This design was run with a modified .lib file in place of the original IHP SG13G2 PDK's. Gate delays, capacitances and power were changed (see the excerpt below), so these are not the results of the original IHP SG13G2. The PDK's .lef, .gds and wire RC files are unchanged.

<file path="config.mk">
export PLATFORM = ihp-sg13g2
export DESIGN_NAME = sram_port_arbiter_flat
export DESIGN_NICKNAME = d
export VERILOG_FILES = /design/src/rtl/sram_port_arbiter_if.sv /design/src/rtl/sram_port_arbiter.sv /design/src/flat_wrapper.sv
export SDC_FILE = /design/constraint.sdc
export NUM_CORES = 1
export LEC_CHECK = 0
export BUFFER_PORTS_ARGS = -buffer_cell sg13g2_buf_1
export CAP_MARGIN = 20
export CORE_MARGIN = 25
export CORE_UTILIZATION = 40
export DETAILED_ROUTE_END_ITERATION = 8
export GPL_ROUTABILITY_DRIVEN = 0
export GPL_TIMING_DRIVEN = 0
export LIB_FILES = /design/modified/sg13g2_stdcell_typ_1p20V_25C.lib
export PLACE_DENSITY = 0.73
export SYNTH_ARGS = -nofsm -noshare
export SYNTH_HDL_FRONTEND = slang
export SYNTH_SLANG_ARGS = --single-unit
export TNS_END_PERCENT = 20
</file>
<file path="constraint.sdc">
create_clock -name clk -period 2.6 [get_ports clk]
set_clock_uncertainty 0.2 [all_clocks]
set_input_delay 0.39 -clock clk [delete_from_list [all_inputs] [get_ports clk]]
set_output_delay 0.39 -clock clk [all_outputs]
set_load 0.01 [all_outputs]
</file>
<file path="src/rtl/sram_port_arbiter_if.sv">
// sram_port_arbiter_if: request/response channels of two requesters plus the shared RAM port.
// The slave modport is the arbiter's view; master is the complementary client/RAM side.
interface sram_port_arbiter_if #(
    parameter int DW = 8,
    parameter int AW = 4
);
    logic          r0_valid;
    logic          r0_ready;
    logic          r0_we;
    logic [AW-1:0] r0_addr;
    logic [DW-1:0] r0_wdata;
    logic          r0_rvalid;
    logic [DW-1:0] r0_rdata;
    logic          r1_valid;
    logic          r1_ready;
    logic          r1_we;
    logic [AW-1:0] r1_addr;
    logic [DW-1:0] r1_wdata;
    logic          r1_rvalid;
    logic [DW-1:0] r1_rdata;
    logic          ram_we;
    logic [AW-1:0] ram_addr;
    logic [DW-1:0] ram_wdata;
    logic [DW-1:0] ram_rdata;

    modport slave (
        input  r0_valid, r0_we, r0_addr, r0_wdata,
        output r0_ready, r0_rvalid, r0_rdata,
        input  r1_valid, r1_we, r1_addr, r1_wdata,
        output r1_ready, r1_rvalid, r1_rdata,
        output ram_we, ram_addr, ram_wdata,
        input  ram_rdata
    );

    modport master (
        output r0_valid, r0_we, r0_addr, r0_wdata,
        input  r0_ready, r0_rvalid, r0_rdata,
        output r1_valid, r1_we, r1_addr, r1_wdata,
        input  r1_ready, r1_rvalid, r1_rdata,
        input  ram_we, ram_addr, ram_wdata,
        output ram_rdata
    );
endinterface

</file>
<file path="src/rtl/sram_port_arbiter.sv">
// sram_port_arbiter: grants one of two requesters per cycle onto a single-port RAM, registered read return.
// Define ARB_FIXED_PRIORITY_EN for fixed priority (requester 0 wins contention); default is round-robin.
module sram_port_arbiter #(
    parameter int DW = 8,
    parameter int AW = 4
) (
    input  logic               clk,
    input  logic               rst_n,
    sram_port_arbiter_if.slave bus
);
    logic          w_g0;
    logic          w_g1;
    logic          w_rd0;
    logic          w_rd1;
    logic [AW-1:0] w_addr;
    logic [DW-1:0] w_wdata;
    logic          r_rvalid0;
    logic          r_rvalid1;
    logic [DW-1:0] r_rdata0;
    logic [DW-1:0] r_rdata1;

`ifdef ARB_FIXED_PRIORITY_EN
    assign w_g0 = rst_n && bus.r0_valid;
    assign w_g1 = rst_n && bus.r1_valid && !bus.r0_valid;
`else
    logic r_last_grant;
    // Under contention the requester that was not granted last wins.
    assign w_g0 = rst_n && bus.r0_valid && (!bus.r1_valid || r_last_grant);
    assign w_g1 = rst_n && bus.r1_valid && (!bus.r0_valid || !r_last_grant);
    always_ff @(posedge clk or negedge rst_n) begin
        if (!rst_n)
            r_last_grant <= 1'b1;
        else if (w_g0 || w_g1)
            r_last_grant <= w_g1;
    end
`endif

    assign w_rd0   = w_g0 && !bus.r0_we;
    assign w_rd1   = w_g1 && !bus.r1_we;
    assign w_addr  = w_g0 ? bus.r0_addr  : w_g1 ? bus.r1_addr  : '0;
    assign w_wdata = w_g0 ? bus.r0_wdata : w_g1 ? bus.r1_wdata : '0;

    assign bus.r0_ready  = w_g0;
    assign bus.r1_ready  = w_g1;
    assign bus.ram_we    = (w_g0 && bus.r0_we) || (w_g1 && bus.r1_we);
    assign bus.ram_addr  = w_addr;
    assign bus.ram_wdata = w_wdata;
    assign bus.r0_rvalid = r_rvalid0;
    assign bus.r1_rvalid = r_rvalid1;
    assign bus.r0_rdata  = r_rdata0;
    assign bus.r1_rdata  = r_rdata1;

    // RAM read is combinational, so the accepting edge captures the addressed word directly.
    always_ff @(posedge clk or negedge rst_n) begin
        if (!rst_n) begin
            r_rvalid0 <= 1'b0;
            r_rvalid1 <= 1'b0;
            r_rdata0  <= '0;
            r_rdata1  <= '0;
        end else begin
            r_rvalid0 <= w_rd0;
            r_rvalid1 <= w_rd1;
            if (w_rd0)
                r_rdata0 <= bus.ram_rdata;
            if (w_rd1)
                r_rdata1 <= bus.ram_rdata;
        end
    end
endmodule
</file>
<file path="src/flat_wrapper.sv">
// flat-port wrapper written by rule: the top's interface ports become plain ports
module sram_port_arbiter_flat 
#(
    parameter int DW = 8,
    parameter int AW = 4
)
  (clk, rst_n, bus_r0_valid, bus_r0_we, bus_r0_addr, bus_r0_wdata, bus_r0_ready, bus_r0_rvalid, bus_r0_rdata, bus_r1_valid, bus_r1_we, bus_r1_addr, bus_r1_wdata, bus_r1_ready, bus_r1_rvalid, bus_r1_rdata, bus_ram_we, bus_ram_addr, bus_ram_wdata, bus_ram_rdata);
  sram_port_arbiter_if #(.DW(DW), .AW(AW)) bus_i ();
  input  logic clk;
  input  logic rst_n;
  input wire logic [$bits(bus_i.r0_valid)-1:0] bus_r0_valid;
  input wire logic [$bits(bus_i.r0_we)-1:0] bus_r0_we;
  input wire logic [$bits(bus_i.r0_addr)-1:0] bus_r0_addr;
  input wire logic [$bits(bus_i.r0_wdata)-1:0] bus_r0_wdata;
  output wire logic [$bits(bus_i.r0_ready)-1:0] bus_r0_ready;
  output wire logic [$bits(bus_i.r0_rvalid)-1:0] bus_r0_rvalid;
  output wire logic [$bits(bus_i.r0_rdata)-1:0] bus_r0_rdata;
  input wire logic [$bits(bus_i.r1_valid)-1:0] bus_r1_valid;
  input wire logic [$bits(bus_i.r1_we)-1:0] bus_r1_we;
  input wire logic [$bits(bus_i.r1_addr)-1:0] bus_r1_addr;
  input wire logic [$bits(bus_i.r1_wdata)-1:0] bus_r1_wdata;
  output wire logic [$bits(bus_i.r1_ready)-1:0] bus_r1_ready;
  output wire logic [$bits(bus_i.r1_rvalid)-1:0] bus_r1_rvalid;
  output wire logic [$bits(bus_i.r1_rdata)-1:0] bus_r1_rdata;
  output wire logic [$bits(bus_i.ram_we)-1:0] bus_ram_we;
  output wire logic [$bits(bus_i.ram_addr)-1:0] bus_ram_addr;
  output wire logic [$bits(bus_i.ram_wdata)-1:0] bus_ram_wdata;
  input wire logic [$bits(bus_i.ram_rdata)-1:0] bus_ram_rdata;
  assign bus_i.r0_valid = bus_r0_valid;
  assign bus_i.r0_we = bus_r0_we;
  assign bus_i.r0_addr = bus_r0_addr;
  assign bus_i.r0_wdata = bus_r0_wdata;
  assign bus_r0_ready = bus_i.r0_ready;
  assign bus_r0_rvalid = bus_i.r0_rvalid;
  assign bus_r0_rdata = bus_i.r0_rdata;
  assign bus_i.r1_valid = bus_r1_valid;
  assign bus_i.r1_we = bus_r1_we;
  assign bus_i.r1_addr = bus_r1_addr;
  assign bus_i.r1_wdata = bus_r1_wdata;
  assign bus_r1_ready = bus_i.r1_ready;
  assign bus_r1_rvalid = bus_i.r1_rvalid;
  assign bus_r1_rdata = bus_i.r1_rdata;
  assign bus_ram_we = bus_i.ram_we;
  assign bus_ram_addr = bus_i.ram_addr;
  assign bus_ram_wdata = bus_i.ram_wdata;
  assign bus_i.ram_rdata = bus_ram_rdata;
  sram_port_arbiter #(.DW(DW), .AW(AW)) u_core (.clk(clk), .rst_n(rst_n), .bus(bus_i));
endmodule
</file>
<file path="ihp-sg13g2_excerpts/config.mk">
# From ihp-sg13g2/config.mk (excerpt)
# The design's config.mk overrides what is set with ?=.
export DONT_USE_CELLS += \
sg13g2_lgcp_1 \
sg13g2_sighold \
sg13g2_slgcp_1 \
sg13g2_dfrbp_2
export IO_PLACER_V ?= Metal2
export IO_PLACER_H ?= Metal3
export CORE_MARGIN ?= 17.5
export PLACE_DENSITY ?= 0.65
export MIN_ROUTING_LAYER    ?= Metal2
export MAX_ROUTING_LAYER    ?= Metal5
</file>
<file path="ihp-sg13g2_excerpts/tech.lef">
# From ihp-sg13g2/lef/sg13g2_tech.lef (excerpt)
LAYER Metal2
  TYPE ROUTING ;
  DIRECTION VERTICAL ;
  PITCH 0.48 ;
  WIDTH 0.20 ;
END Metal2
LAYER Metal3
  TYPE ROUTING ;
  DIRECTION HORIZONTAL ;
  PITCH 0.42 ;
  WIDTH 0.20 ;
END Metal3
LAYER Metal4
  TYPE ROUTING ;
  DIRECTION VERTICAL ;
  PITCH 0.48 ;
  WIDTH 0.20 ;
END Metal4
LAYER Metal5
  TYPE ROUTING ;
  DIRECTION HORIZONTAL ;
  PITCH 0.42 ;
  WIDTH 0.20 ;
END Metal5
# From ihp-sg13g2/lef/sg13g2_stdcell.lef (excerpt)
SITE CoreSite
  CLASS CORE ;
  SIZE 0.48 BY 3.78 ;
END CoreSite
</file>
<file path="ihp-sg13g2_excerpts/setRC.tcl">
# From ihp-sg13g2/setRC.tcl (excerpt)
# Resistance in kohm and capacitance in pF, per um of wire. Final timing uses extracted values instead.
set_layer_rc -layer Metal2 -resistance 2.53519E-03 -capacitance 1.69121E-04
set_layer_rc -layer Metal3 -resistance 1.54329E-03 -capacitance 1.82832E-04
set_layer_rc -layer Metal4 -resistance 6.31424E-04 -capacitance 1.66454E-04
set_layer_rc -layer Metal5 -resistance 6.84051E-04 -capacitance 8.57431E-05
set_wire_rc -signal -resistance 2.07259E-03 -capacitance 1.73072E-04
set_wire_rc -clock -resistance 2.48603E-03 -capacitance 1.44812E-04
</file>
<file path="ihp-sg13g2_excerpts/modified/cells.lib">
/* modified .lib: these are not the original PDK's values */
/* Excerpt of the modified library that the flow read. Cells: for some kinds of gate, the type with
   the most instances after synthesis of the first run. It also covers part of the worst setup path
   after layout of the first run. Some of that path's arcs have their delay table, with only the
   index points near the path's slews and loads. Further tables are examples, with their first few
   index points only. Other cells, attributes and tables are omitted. */
/* /design/modified/sg13g2_stdcell_typ_1p20V_25C.lib (modified) */
library (sg13g2_stdcell_typ_1p20V_25C) {
  delay_model : table_lookup;
  capacitive_load_unit (1,pf);
  leakage_power_unit : "1pW";
  time_unit : "1ns";
  voltage_unit : "1V";
  nom_voltage : 1.2;
  power_lut_template (POWER_7x7ds1) {
    variable_1 : input_transition_time;
    variable_2 : total_output_net_capacitance;
  }
  lu_table_template (TIMING_DELAY_7x7ds1) {
    variable_1 : input_net_transition;
    variable_2 : total_output_net_capacitance;
  }
  power_lut_template (passive_POWER_7x1ds1) {
    variable_1 : input_transition_time;
  }
  cell (sg13g2_and4_2) {
    area : 16.3296;
    cell_leakage_power : 185.511;
    pin (X) {
      direction : "output";
      function : "(A*B*C*D)";
      timing () {
        related_pin : "A";
        timing_sense : positive_unate;
        timing_type : combinational;
        cell_rise (TIMING_DELAY_7x7ds1) {
          index_1 ("0.0186, 0.0966");
          index_2 ("0.001, 0.0468, 0.078");
          values ( \
            "0.197755, 0.33607, 0.401724", \
            "0.242174, 0.380792, 0.446867" \
          );
        }
      }
    }
    pin (A) {
      direction : "input";
      capacitance : 0.00277719;
    }
    pin (B) {
      direction : "input";
      capacitance : 0.00291632;
    }
    pin (C) {
      direction : "input";
      capacitance : 0.00291376;
    }
    pin (D) {
      direction : "input";
      capacitance : 0.00292161;
    }
  }
  cell (sg13g2_buf_1) {
    area : 7.2576;
    cell_leakage_power : 157.753;
    pin (X) {
      direction : "output";
      function : "A";
      timing () {
        related_pin : "A";
        timing_sense : positive_unate;
        timing_type : combinational;
        cell_rise (TIMING_DELAY_7x7ds1) {
          index_1 ("0.0186, 0.0966, 0.174");
          index_2 ("0.001, 0.0234, 0.039, 0.0648");
          values ( \
            "0.0417488, 0.0968646, 0.133468, 0.193888", \
            "0.0696984, 0.125352, 0.162015, 0.22234", \
            "0.0871819, 0.143454, 0.180048, 0.240474" \
          );
        }
        cell_fall (TIMING_DELAY_7x7ds1) {
          index_1 ("0.0186, 0.0966, 0.174");
          index_2 ("0.001, 0.0234, 0.039");
          values ( \
            "0.0442666, 0.0906284, 0.11993", \
            "0.0718043, 0.119394, 0.148751", \
            "0.0885536, 0.13731, 0.166758" \
          );
        }
      }
    }
    pin (A) {
      direction : "input";
      capacitance : 0.00255763;
    }
  }
  cell (sg13g2_dfrbpq_1) {
    area : 48.9888;
    cell_leakage_power : 607.514;
    pin (Q) {
      direction : "output";
      function : "IQ";
      timing () {
        related_pin : "CLK";
        timing_sense : non_unate;
        timing_type : rising_edge;
        cell_rise (TIMING_DELAY_7x7ds1) {
          index_1 ("0.0186, 0.0966");
          index_2 ("0.001, 0.0234, 0.039");
          values ( \
            "0.198516, 0.281376, 0.336387", \
            "0.246231, 0.329822, 0.38498" \
          );
        }
      }
    }
    pin (CLK) {
      direction : "input";
      capacitance : 0.0026035;
      internal_power () {
        rise_power (passive_POWER_7x1ds1) {
          index_1 ("0.0186, 0.0966");
          values ( \
            "0.00905838, 0.00874161" \
          );
        }
      }
    }
    pin (D) {
      direction : "input";
      capacitance : 0.00133444;
    }
    pin (RESET_B) {
      direction : "input";
      capacitance : 0.00478146;
    }
    ff (IQ,IQN) {
      clear : "RESET_B'";
      clocked_on : "CLK";
      next_state : "D";
    }
  }
  cell (sg13g2_inv_1) {
    area : 5.4432;
    cell_leakage_power : 56.7029;
    pin (Y) {
      direction : "output";
      function : "!(A)";
      timing () {
        related_pin : "A";
        timing_sense : negative_unate;
        timing_type : combinational;
        cell_rise (TIMING_DELAY_7x7ds1) {
          index_1 ("0.0186, 0.0966, 0.174");
          index_2 ("0.001, 0.0234");
          values ( \
            "0.0248833, 0.102725", \
            "0.0481984, 0.154129", \
            "0.0598458, 0.194846" \
          );
        }
      }
    }
    pin (A) {
      direction : "input";
      capacitance : 0.0025807;
    }
  }
  cell (sg13g2_mux2_1) {
    area : 18.144;
    cell_leakage_power : 204.461;
    pin (X) {
      direction : "output";
      function : "(!S*A0)+(S*A1)";
      timing () {
        related_pin : "A0";
        timing_sense : positive_unate;
        timing_type : combinational;
        cell_rise (TIMING_DELAY_7x7ds1) {
          index_1 ("0.0186, 0.0966, 0.174");
          index_2 ("0.001, 0.0234, 0.039");
          values ( \
            "0.0653205, 0.123709, 0.160411", \
            "0.0946831, 0.153347, 0.190128", \
            "0.114664, 0.174066, 0.210966" \
          );
        }
      }
      internal_power () {
        related_pin : "S";
        rise_power (POWER_7x7ds1) {
          index_1 ("0.0186, 0.0966, 0.174");
          index_2 ("0.001, 0.0234");
          values ( \
            "0.00689835, 0.0071876", \
            "0.00682893, 0.00710351", \
            "0.00680521, 0.00702599" \
          );
        }
      }
    }
    pin (A0) {
      direction : "input";
      capacitance : 0.00289177;
    }
    pin (A1) {
      direction : "input";
      capacitance : 0.00299999;
    }
    pin (S) {
      direction : "input";
      capacitance : 0.00525232;
    }
  }
  cell (sg13g2_nand2_1) {
    area : 7.2576;
    pin (Y) {
      direction : "output";
      function : "!(A*B)";
      timing () {
        related_pin : "B";
        timing_sense : negative_unate;
        timing_type : combinational;
        cell_fall (TIMING_DELAY_7x7ds1) {
          index_1 ("0.0966, 0.174");
          index_2 ("0.001, 0.0234");
          values ( \
            "0.0710363, 0.196421", \
            "0.0880257, 0.233667" \
          );
        }
      }
    }
    pin (A) {
      direction : "input";
      capacitance : 0.00271277;
    }
    pin (B) {
      direction : "input";
      capacitance : 0.00279943;
    }
  }
  cell (sg13g2_nand2b_1) {
    area : 9.072;
    pin (Y) {
      direction : "output";
      function : "!(!A_N*B)";
      timing () {
        related_pin : "A_N";
        timing_sense : positive_unate;
        timing_type : combinational;
        cell_fall (TIMING_DELAY_7x7ds1) {
          index_1 ("0.0186, 0.0966, 0.174");
          index_2 ("0.001, 0.0234");
          values ( \
            "0.0745539, 0.188836", \
            "0.112881, 0.22787", \
            "0.13666, 0.252002" \
          );
        }
      }
    }
    pin (A_N) {
      direction : "input";
      capacitance : 0.00210765;
    }
    pin (B) {
      direction : "input";
      capacitance : 0.00284385;
    }
  }
  cell (sg13g2_nand3_1) {
    area : 9.072;
    cell_leakage_power : 92.4159;
    pin (Y) {
      direction : "output";
      function : "!(A*B*C)";
    }
    pin (A) {
      direction : "input";
      capacitance : 0.00270698;
    }
    pin (B) {
      direction : "input";
      capacitance : 0.00282892;
    }
    pin (C) {
      direction : "input";
      capacitance : 0.00280042;
    }
  }
  cell (sg13g2_nor3_2) {
    area : 16.3296;
    cell_leakage_power : 239.566;
    pin (Y) {
      direction : "output";
      function : "!(A+B+C)";
      timing () {
        related_pin : "A";
        timing_sense : negative_unate;
        timing_type : combinational;
        cell_rise (TIMING_DELAY_7x7ds1) {
          index_1 ("0.0186, 0.0966, 0.174");
          index_2 ("0.001, 0.0468, 0.078");
          values ( \
            "0.0935593, 0.367847, 0.551851", \
            "0.127153, 0.404507, 0.589177", \
            "0.147098, 0.433635, 0.618358" \
          );
        }
      }
    }
    pin (A) {
      direction : "input";
      capacitance : 0.00656605;
    }
    pin (B) {
      direction : "input";
      capacitance : 0.00655705;
    }
    pin (C) {
      direction : "input";
      capacitance : 0.00635191;
    }
  }
  cell (sg13g2_o21ai_1) {
    area : 9.072;
    cell_leakage_power : 169.698;
    pin (Y) {
      direction : "output";
      function : "!((A1+A2)*B1)";
      timing () {
        related_pin : "A2";
        timing_sense : negative_unate;
        timing_type : combinational;
        cell_rise (TIMING_DELAY_7x7ds1) {
          index_1 ("0.0966, 0.174");
          index_2 ("0.001, 0.0234");
          values ( \
            "0.116904, 0.335149", \
            "0.144361, 0.381437" \
          );
        }
      }
      internal_power () {
        related_pin : "B1";
        rise_power (POWER_7x7ds1) {
          index_1 ("0.0186, 0.0966");
          index_2 ("0.001, 0.0234, 0.039");
          values ( \
            "0.00172614, 0.00224959, 0.00224182", \
            "0.00156982, 0.00200902, 0.00204874" \
          );
        }
      }
    }
    pin (A1) {
      direction : "input";
      capacitance : 0.00337155;
    }
    pin (A2) {
      direction : "input";
      capacitance : 0.0033406;
    }
    pin (B1) {
      direction : "input";
      capacitance : 0.00320963;
    }
  }
}
</file>
Results with the modified .lib:
==> The excerpt's cells in the synthesized netlist of the first run <==
{ "synth_cells_by_type": {"columns": ["lib_cell", "n", "area_um2"], "rows": [
  ["dfrbpq_1", 19, 930.8],
  ["mux2_1", 16, 290.3],
  ["o21ai_1", 14, 127.0],
  ["inv_1", 14, 76.2],
  ["nand3_1", 13, 117.9],
  ["buf_1", 3, 21.8],
  ["nand2_1", 3, 21.8],
  ["nand2b_1", 2, 18.1],
  ["and4_2", 1, 16.3],
  ["nor3_2", 1, 16.3],
  ["other types (5)", 5, 47.2],
  ["all cells", 91, 1683.8]
]} }

==> Cell delays on the worst setup path of the routed design of the first run <==
Extracted parasitics: loads include the wires, and delays are computed at the effective capacitance, not at the whole load.
{ "layout_path_start": {"path_type": "input to output", "input_arrival_ns": 0.3900} }
{ "layout_arcs": {"columns": ["lib_cell", "pins", "edges", "input_wire_delay_ns", "input_slew_ns", "fanout", "output_load_pF", "cell_delay_ns", "out_arrival_ns"], "rows": [
  ["buf_1", "A to X", "rise to rise", 0.0000, 0.0001, 1, 0.0034, 0.0411, 0.4312],
  ["buf_1", "A to X", "rise to rise", 0.0000, 0.0194, 6, 0.0342, 0.1221, 0.5533],
  ["buf_1", "A to X", "rise to rise", 0.0004, 0.1215, 8, 0.0444, 0.1803, 0.7340],
  ["nand2_1", "B to Y", "rise to fall", 0.0004, 0.1562, 2, 0.0071, 0.1226, 0.8570],
  ["nand2b_1", "A_N to Y", "fall to fall", 0.0000, 0.0778, 5, 0.0218, 0.2103, 1.0673],
  ["buf_1", "A to X", "fall to fall", 0.0003, 0.1641, 3, 0.0174, 0.1217, 1.1893],
  ["buf_1", "A to X", "fall to fall", 0.0002, 0.0543, 8, 0.0358, 0.1269, 1.3163],
  ["o21ai_1", "A2 to Y", "fall to rise", 0.0003, 0.0974, 1, 0.0048, 0.1539, 1.4704],
  ["buf_1", "A to X", "rise to rise", 0.0000, 0.1215, 1, 0.0159, 0.1123, 1.5828]
]} }
{ "layout_path_end": {"t_arrival_ns": 1.5831, "required_ns": 2.0100, "path_slack_ns": 0.4269} }

Results with the modified .lib:
==> results_dict.tcl, run 1 <==
set metrics [dict create \
    fin_util_pct 59.3 \
    gr-usage-all-layers_pct 5.40 \
    cp_max_fo 8 \
    antenna_found_initial 0 \
    path_clk_slew_ns 0.04 \
    antennaDiodeCount 0 \
    n_fill_cell 209 \
    netlist_top_cells_area "dfrbpq_1, mux2_1, o21ai_1" \
    outcome "finished, final reports clean" \
    cap_violations 0 \
    rows 16 \
    leakagePower_nw 98.5 \
    die_w_um 115 \
    holdBufCountCts 0 \
    drcViolationCount 0 \
    end_kind "output pin" \
    synthToLayoutAreaGrowth_pct 37.1 \
    slew_headroom_pct 91.5 \
    cts_tree "built" \
    avgSynthCellArea_um2 18.5 \
    drv_slew 0 \
    power.total_uw 679 \
    whs_path_depth 1 \
    layout_commonest_cell "buf_1" \
    finalSetupViolCount 0 \
    rsz0062_at_grt "false" \
    clk_path_buf_depth 2 \
    post_cts_resized 0 \
    seq_area_frac_synth_pct 55.3 \
    wl_per_cell_um 28.5 \
    layout.nets 215 \
    ys_ff_latch 19 \
    start_kind "input pin" \
    regToRegSetupSlack_ns 1.12 \
    routed_wl_mm 5.02 \
    setup_tns_ns 0 \
    start_util_pct 43.3 \
    die-area_um2 13200 \
    layout_common_cells "buf_1, dfrbpq_1, mux2_1, inv_1, o21ai_1" \
    regToRegEndpoint "u_core.bus.r1_rdata[2]" \
    hpwl_mm 4.43 \
    drtPass1Iterations 4 \
    cp.depth 9 \
    nWellTaps 0 \
    critPathArrivalTime_ns 1.58 \
    startpoint "rst_n" \
    crit_path_frequent_cell "buf_1" \
    critPathBufInv 6 \
    synth_warnings 1 \
    fin_crit_ns 2.17 \
    cp_data_required_time_ns 2.01 \
    hold_viol 0 \
    netlist_instances 91 \
    ant_nets 0 \
    cts_sinks 19 \
    synth_top_cell_by_area "dfrbpq_1" \
    die_h_um 115 \
    crit_end "bus_ram_wdata[6]" \
    grt_pass1_wl_mm 7.33 \
    worstSetupPathType "in2out" \
    drive_above_1_share_pct 5.68 \
    htree_levels 2 \
    first_global_vias 1004 \
    synth_area_um2 1680 \
    hold_class "reg2reg" \
    syn_nets 129 \
    max-vdd-ir-drop_mv 2.27 \
    max_slew.worst_pin.slew_ns 0.212 \
    dr.first_iter.drc_count 59 \
    viasPerCell 5.31 \
    clock-root-buffer "buf_2" \
    r2r-start "u_core.r_last_grant" \
    fmax_mhz 460 \
    crit_slowest_cell "nand2b_1" \
    postCtsSetupRepairBufs 0 \
    grt_max_degree 9 \
    critical_path.cell_chain "buf_1, buf_1, buf_1, nand2_1, nand2b_1, buf_1, buf_1, o21ai_1, buf_1" \
    max_stage_delay_ns 0.21 \
    overflow 0 \
    io_pins 71 \
    synth_top_area_share_pct 55.3 \
    clk_latency_ns 0.16 \
    power_density_nw_per_um2 294 \
    yosys.cell_types.count 15 \
    fanout_violations 0 \
    port_buffers 70 \
    reg2reg_depth 5 \
    cts_made_buffers 5 \
    vias 934 \
    post-route-period-util_pct 83.6 \
    coreArea_um2 3890 \
    crit_family "buffers and inverters" \
]
layout make-up:
type	count	area [um2]	area share (%)
Clock buffer	5	45.4	1.97
Sequential cell	19	931	40.3
Buffer	4	30.8	1.34
Inverter	14	76.2	3.30
Clock inverter	1	5.44	0.236
Multi-Input combinational cell	54	646	28.0
Timing Repair Buffer	79	573	24.8
flip-flops by register name (all words and copies together), names as in the netlist:
name                  flops
u_core.bus.r0_rdata       8
u_core.r_last_grant       1
u_core.bus.r1_rvalid      1
u_core.bus.r0_rvalid      1
u_core.bus.r1_rdata       8
cells in the mapped netlist, drive strengths merged:
cell / instances
dfrbpq: 19
mux2: 16
inv: 14
o21ai: 14
nand3: 13
buf: 4
nand2: 4
and2: 2
nand2b: 2
and4: 1
nor2: 1
nor3: 1
logic make-up after synthesis:
kind of cell	share of synthesized area (%)
compound gates	7.54
flops	55.3
simple gates	13.6
buf+inv	6.36
mux	17.2
stage by stage:
stage	area, um2	instances	hold WS (ns)	worst slack (ns)
3_3_place_gp	2190	161	0.146	0.462
2_1_floorplan	1680	91	0.168	1.07
4_1_cts	2310	176	0.166	0.434
6_report	2310	176	0.162	0.427
5_1_grt	2310	176	0.175	0.279
3_5_place_dp	2260	170	0.149	0.440
metal layers:
metal / global-route usage, % / vias to the layer above / part of all wire (%) / wire [um]
Metal1: - / 492 / - / -
Metal2: 11.6 / 427 / 43 / 2170
Metal3: 10.1 / 15 / 56 / 2810
Metal4: 0 / 0 / 0.98 / 49
Metal5: 0 / - / 0 / 0
power by group:
part | internal, mW | switching (mW)
registers | 0.390 | 0.0218
logic | 0.0767 | 0.0801
clock network | 0.0516 | 0.0582
how the worst min path moves through the flow:
stage | slack (ns) | endpoint | startpoint
after global routing | 0.18 | u_core.bus.r0_rdata[5] | u_core.bus.r0_rdata[5]
after CTS | 0.17 | u_core.bus.r0_rdata[3] | u_core.bus.r0_rdata[3]
after global placement | 0.15 | u_core.bus.r1_rdata[1] | u_core.bus.r1_rdata[1]
final | 0.16 | u_core.bus.r0_rdata[2] | u_core.bus.r0_rdata[2]
after detailed placement | 0.15 | u_core.bus.r0_rdata[3] | u_core.bus.r0_rdata[3]
after floorplan | 0.17 | u_core.bus.r1_rdata[0] | u_core.bus.r1_rdata[0]
No activity file was read; power rests on OpenSTA's default activity.
==> run 2: changes to the inputs <==
--- a/config.mk
+++ b/config.mk
@@ -5,6 +5,7 @@
 export SDC_FILE = /design/constraint.sdc
 export NUM_CORES = 1
 export LEC_CHECK = 0
+export ABC_AREA = 1
 export BUFFER_PORTS_ARGS = -buffer_cell sg13g2_buf_1
 export CAP_MARGIN = 20
 export CORE_MARGIN = 25
@@ -13,7 +14,7 @@
 export GPL_ROUTABILITY_DRIVEN = 0
 export GPL_TIMING_DRIVEN = 0
 export LIB_FILES = /design/modified/sg13g2_stdcell_typ_1p20V_25C.lib
-export PLACE_DENSITY = 0.73
+export PLACE_DENSITY = 0.72
 export SYNTH_ARGS = -nofsm -noshare
 export SYNTH_HDL_FRONTEND = slang
 export SYNTH_SLANG_ARGS = --single-unit
==> constraint.sdc (replaced) <==
create_clock -name clk -period 2.16 [get_ports clk]
set_clock_uncertainty 0.2 [all_clocks]
set_input_delay 0.324 -clock clk [delete_from_list [all_inputs] [get_ports clk]]
set_output_delay 0.324 -clock clk [all_outputs]
set_load 0.01 [all_outputs]
Results with the modified .lib:
==> results_dict.tcl, run 2 <==
set metrics [dict create \
    synth_top_cell_by_area "dfrbpq_1" \
    ys_ff_latch 19 \
    regToRegEndpoint "u_core.bus.r0_rdata[0]" \
    cts_made_buffers 5 \
    stdcell_count 219 \
    slew_headroom_pct 92.7 \
    clk_latency_ns 0.16 \
    cp_max_fo 8 \
    worstSetupPathType "in2out" \
    clk_path_buf_depth 2 \
    r2r-start "u_core.r_last_grant" \
    die_h_um 117 \
    startpoint "rst_n" \
    synth_simple_gate_area_share_pct 31.2 \
    synth_warnings 1 \
    ys_top_cells_by_count "nand2_1, dfrbpq_1, inv_1" \
    start_kind "input pin" \
    synth_xor_area_share_pct 0 \
    antennaDiodeCount 0 \
    coreArea_um2 4260 \
    hpwl_mm 4.69 \
    path_clk_slew_ns 0.04 \
    setup_tns_ns 0 \
    start_util_pct 42.4 \
    finalSetupViolCount 0 \
    dpl.cell_count 211 \
    nWellTaps 0 \
    first_global_vias 1164 \
    grt_max_degree 9 \
    critPathArrivalTime_ns 1.48 \
    die-area_um2 13700 \
    seq_area_frac_synth_pct 51.6 \
    synth-compound-area-share_pct 7.85 \
    port_buffers 70 \
    hold_ws_ns 0.164 \
    reg2reg_depth 7 \
    layout_commonest_cell "buf_1" \
    synth.most_common_cell "nand2_1" \
    clock-root-buffer "buf_2" \
    yosys.cell_types.count 14 \
    fin_util_pct 58.1 \
    drtPass1Iterations 4 \
    routed_wl_mm 5.33 \
    post-route-period-util_pct 93.0 \
    layout_common_cells "buf_1, nand2_1, dfrbpq_1, inv_1, o21ai_1" \
    cts_tree "built" \
    drive_above_1_share_pct 8.68 \
    drv_slew 0 \
    rows 17 \
    netlist_instances 128 \
    synth_top_area_share_pct 51.6 \
    layout.nets 258 \
    htree_levels 2 \
    viasPerCell 4.98 \
    hold_class "reg2reg" \
    regToRegSetupSlack_ns 0.93 \
    overflow 0 \
    synth.area.mux_share_pct 0 \
    rsz0062_at_grt "false" \
    fin_crit_ns 2.01 \
    max_slew.worst_pin.slew_ns 0.182 \
    grt_pass1_wl_mm 8.22 \
    vias 1090 \
    synth_area_um2 1800 \
    syn_nets 166 \
    power.total_uw 794 \
    dr.first_iter.drc_count 61 \
    end_kind "output pin" \
    leakagePower_nw 107 \
    max-vdd-ir-drop_mv 2.55 \
    power_density_nw_per_um2 321 \
    ant_nets 0 \
    hold_viol 0 \
    cp_data_required_time_ns 1.64 \
    cts_sinks 19 \
    avgSynthCellArea_um2 14.1 \
    fmax_mhz 498 \
    outcome "finished, final reports clean" \
    fanout_violations 0 \
    antenna_found_initial 0 \
    wl_per_cell_um 24.3 \
    gr-usage-all-layers_pct 5.65 \
    die_w_um 117 \
    drcViolationCount 0 \
    crit_end "bus_ram_wdata[6]" \
    netlist_top_cells_area "dfrbpq_1, nand2_1, o21ai_1" \
    synth_comb_area_leader "simple AND/OR/NAND/NOR gates" \
    synthToLayoutAreaGrowth_pct 37.1 \
    io_pins 71 \
    cap_violations 0 \
    ys.flop_type "dfrbpq_1" \
]
run 2: kinds of logic after synthesis:
family / count (synthesis)
AOI/OAI and AO/OA: 15
buffers and inverters: 25
DFF: 19
and+or+nand+nor: 69
run 2: area by class of cell:
cell class / instances / area [um2]
Buffer: 5 / 50.8
Clock buffer: 5 / 45.4
Clock inverter: 1 / 5.44
Fill cell: 256 / 1780
Inverter: 20 / 118
Multi-Input combinational cell: 84 / 704
Sequential cell: 19 / 931
Timing Repair Buffer: 85 / 619
run 2: metal layers:
layer | wire (um) | vias up | GRT usage, %
Metal4 | 60 | 0 | 0
Metal3 | 2960 | 24 | 10.9
Metal5 | 0 | - | 0
Metal2 | 2310 | 462 | 11.7
Metal1 | - | 604 | -
run 2: repair_timing:
action                     4_1_cts  5_1_grt
hold buffers                     0        0
setup buffers                    0        2
gates resized for setup          0        1
setup endpoints to repair        0        7
run 2: stage by stage:
step           area (um2)  setup slack [ns]
6_report             2470             0.151
5_1_grt              2470            0.0442
4_1_cts              2460            0.0201
3_5_place_dp         2410            0.0199
3_3_place_gp         2310             0.275
2_1_floorplan        1800             0.835
run 2: worst min-delay path by stage:
stage                            from  cells past startpoint                     end
3_5_place_dp   u_core.bus.r0_rdata[7]                      2  u_core.bus.r0_rdata[7]
4_1_cts              bus_ram_rdata[2]                      3  u_core.bus.r1_rdata[2]
2_1_floorplan  u_core.bus.r1_rdata[3]                      2  u_core.bus.r1_rdata[3]
5_1_grt              bus_ram_rdata[1]                      3  u_core.bus.r1_rdata[1]
6_report       u_core.bus.r0_rdata[7]                      2  u_core.bus.r0_rdata[7]
3_3_place_gp   u_core.bus.r0_rdata[1]                      2  u_core.bus.r0_rdata[1]
run 2: power breakdown:
group	switching, mW	internal (mW)
registers	0.0192	0.461
logic	0.102	0.0770
clock network	0.0721	0.0621
run 2: worst max-delay path, stage by stage:
cell and delay, ns:
buf_1 0.04, buf_1 0.11, buf_2 0.15, nand2_2 0.11
inv_4 0.05, buf_1 0.13, nand2_2 0.10, buf_4 0.08
buf_1 0.12, o21ai_1 0.16, buf_1 0.11
==> run 3: changes to the inputs <==
--- a/config.mk
+++ b/config.mk
@@ -7,14 +7,14 @@
 export LEC_CHECK = 0
 export ABC_AREA = 1
 export BUFFER_PORTS_ARGS = -buffer_cell sg13g2_buf_1
-export CAP_MARGIN = 20
+export CAP_MARGIN = 40
 export CORE_MARGIN = 25
-export CORE_UTILIZATION = 40
+export CORE_UTILIZATION = 44
 export DETAILED_ROUTE_END_ITERATION = 8
 export GPL_ROUTABILITY_DRIVEN = 0
 export GPL_TIMING_DRIVEN = 0
 export LIB_FILES = /design/modified/sg13g2_stdcell_typ_1p20V_25C.lib
-export PLACE_DENSITY = 0.72
+export PLACE_DENSITY = 0.78
 export SYNTH_ARGS = -nofsm -noshare
 export SYNTH_HDL_FRONTEND = slang
 export SYNTH_SLANG_ARGS = --single-unit
==> constraint.sdc (replaced) <==
create_clock -name clk -period 1.9 [get_ports clk]
set_clock_uncertainty 0.2 [all_clocks]
set_input_delay 0.285 -clock clk [delete_from_list [all_inputs] [get_ports clk]]
set_output_delay 0.285 -clock clk [all_outputs]
set_load 0.01 [all_outputs]
Results with the modified .lib:
==> results_dict.tcl, run 3 (synthesized netlist as in run 2, its figures left out) <==
set metrics [dict create \
    first_global_vias 1110 \
    clock-root-buffer "buf_2" \
    nWellTaps 0 \
    hold_viol 0 \
    min_to "u_core.bus.r1_rdata[3]" \
    port_buffers 70 \
    cp_max_fo 8 \
    die_w_um 114 \
    hold_class "in2reg" \
    fin_crit_ns 1.75 \
    fin_ws_ns 0.151 \
    cts_made_buffers 5 \
    antenna_found_initial 0 \
    wl_metal2_mm 2.04 \
    fin_util_pct 64.3 \
    ant_nets 0 \
    antennaDiodeCount 0 \
    grt_pass1_wl_mm 7.38 \
    clk_path_buf_depth 2 \
    cap_violations 0 \
    die-area_um2 13000 \
    gr-usage-all-layers_pct 5.45 \
    layout.nets 255 \
    wl_metal4_um 33 \
    post-place-ws_ns -0.183 \
    io_pins 71 \
    power.total_uw 896 \
    vias 1068 \
    viasPerCell 4.94 \
    grt_max_degree 9 \
    critPathArrivalTime_ns 1.26 \
    max_slew.worst_pin.slew_ns 0.133 \
    coreArea_um2 3830 \
    post-route-period-util_pct 92.1 \
    reg2reg_depth 6 \
    n_fill_cell 211 \
    worstSetupPathType "in2out" \
    cts_tree "built" \
    start_util_pct 47.1 \
    die_h_um 114 \
    clk_latency_ns 0.15 \
    drive_above_1_share_pct 10.2 \
    power_density_nw_per_um2 364 \
    drtPass1Iterations 4 \
    cts_sinks 19 \
    whs_path_depth 3 \
    finalSetupViolCount 0 \
    max-vdd-ir-drop_mv 3.54 \
    layout_commonest_cell "buf_1" \
    cp_data_required_time_ns 1.41 \
    r2r-start "u_core.r_last_grant" \
    synthToLayoutAreaGrowth_pct 36.5 \
    outcome "finished, final reports clean" \
    holdBufCountCts 0 \
    slew_headroom_pct 94.7 \
    leakagePower_nw 89.4 \
    dr_wl_metal3_mm 2.98 \
    end_kind "output pin" \
    wl_per_cell_um 23.4 \
    drv_slew 0 \
    htree_levels 2 \
    fmax_mhz 572 \
    hpwl_mm 4.54 \
    overflow 0 \
    drcViolationCount 0 \
    min_from "bus_ram_rdata[3]" \
    fanout_violations 0 \
    regToRegSetupSlack_ns 0.67 \
    dr.first_iter.drc_count 89 \
    path_clk_slew_ns 0.04 \
    layout_common_cells "buf_1, nand2_1, dfrbpq_1, inv_1, o21ai_1" \
    rsz0062_at_grt "false" \
    hold_ws_ns 0.135 \
    rows 16 \
    start_kind "input pin" \
    routed_wl_mm 5.05 \
    regToRegEndpoint "u_core.bus.r1_rdata[1]" \
]
run 3: cell types whose count changed in the layout (fill, tap and decap cells not counted):
cell / change
buf_4: +1
buf_2: +2
buf_1: -6
run 3: worst max path at each step:
stage                             from                to  slack, ns
after floorplan           bus_r0_valid   bus_ram_addr[0]       0.65
after global placement           rst_n   bus_ram_addr[0]       0.08
after detailed placement         rst_n  bus_ram_wdata[5]      -0.18
after CTS                        rst_n  bus_ram_wdata[5]       0.04
after global routing             rst_n  bus_ram_wdata[6]       0.04
final                            rst_n  bus_ram_wdata[6]       0.15
run 3: critical path, stage by stage:
cell	delay, ns
buf_2	0.09
buf_4	0.12
nand2_2	0.09
inv_4	0.05
buf_2	0.10
nand2_2	0.07
buf_4	0.07
buf_1	0.11
o21ai_1	0.16
buf_1	0.11
run 3: area by class of cell:
cell class	count	area (um2)	share of cell area, %
clock buffer	5	45.4	1.84
inverter	20	118	4.79
clock inverter	1	5.44	0.221
buffer	5	50.8	2.06
timing repair buffer	82	608	24.7
sequential	19	931	37.8
multi-input combinational	84	704	28.6
run 3: per-stage QoR:
step                TNS (ns)  instance area, um2  instances
floorplan                  0                1800        128
global placement           0                2310        198
detailed placement     -1.20                2400        210
CTS                        0                2460        216
global route               0                2460        216
finish                     0                2460        216
run 3: routing by layer:
metal   up-vias  part of all wire (%)  global-route usage [%]
Metal1      598                     -                       -
Metal2      458                    40                    10.6
Metal3       12                    59                    11.0
Metal4        0                  0.65                       0
Metal5        -                     0                       0
run 3: what timing repair did:
item | CTS | global route
resized for setup | 2 | 3
endpoints found under the setup margin | 10 | 12
setup buffers | 1 | 0
pin swaps | 0 | 1
run 3: power by group:
part / switching [mW] / internal [mW]
Combinational: 0.114 / 0.0878
Sequential: 0.0209 / 0.524
Clock: 0.0782 / 0.0705
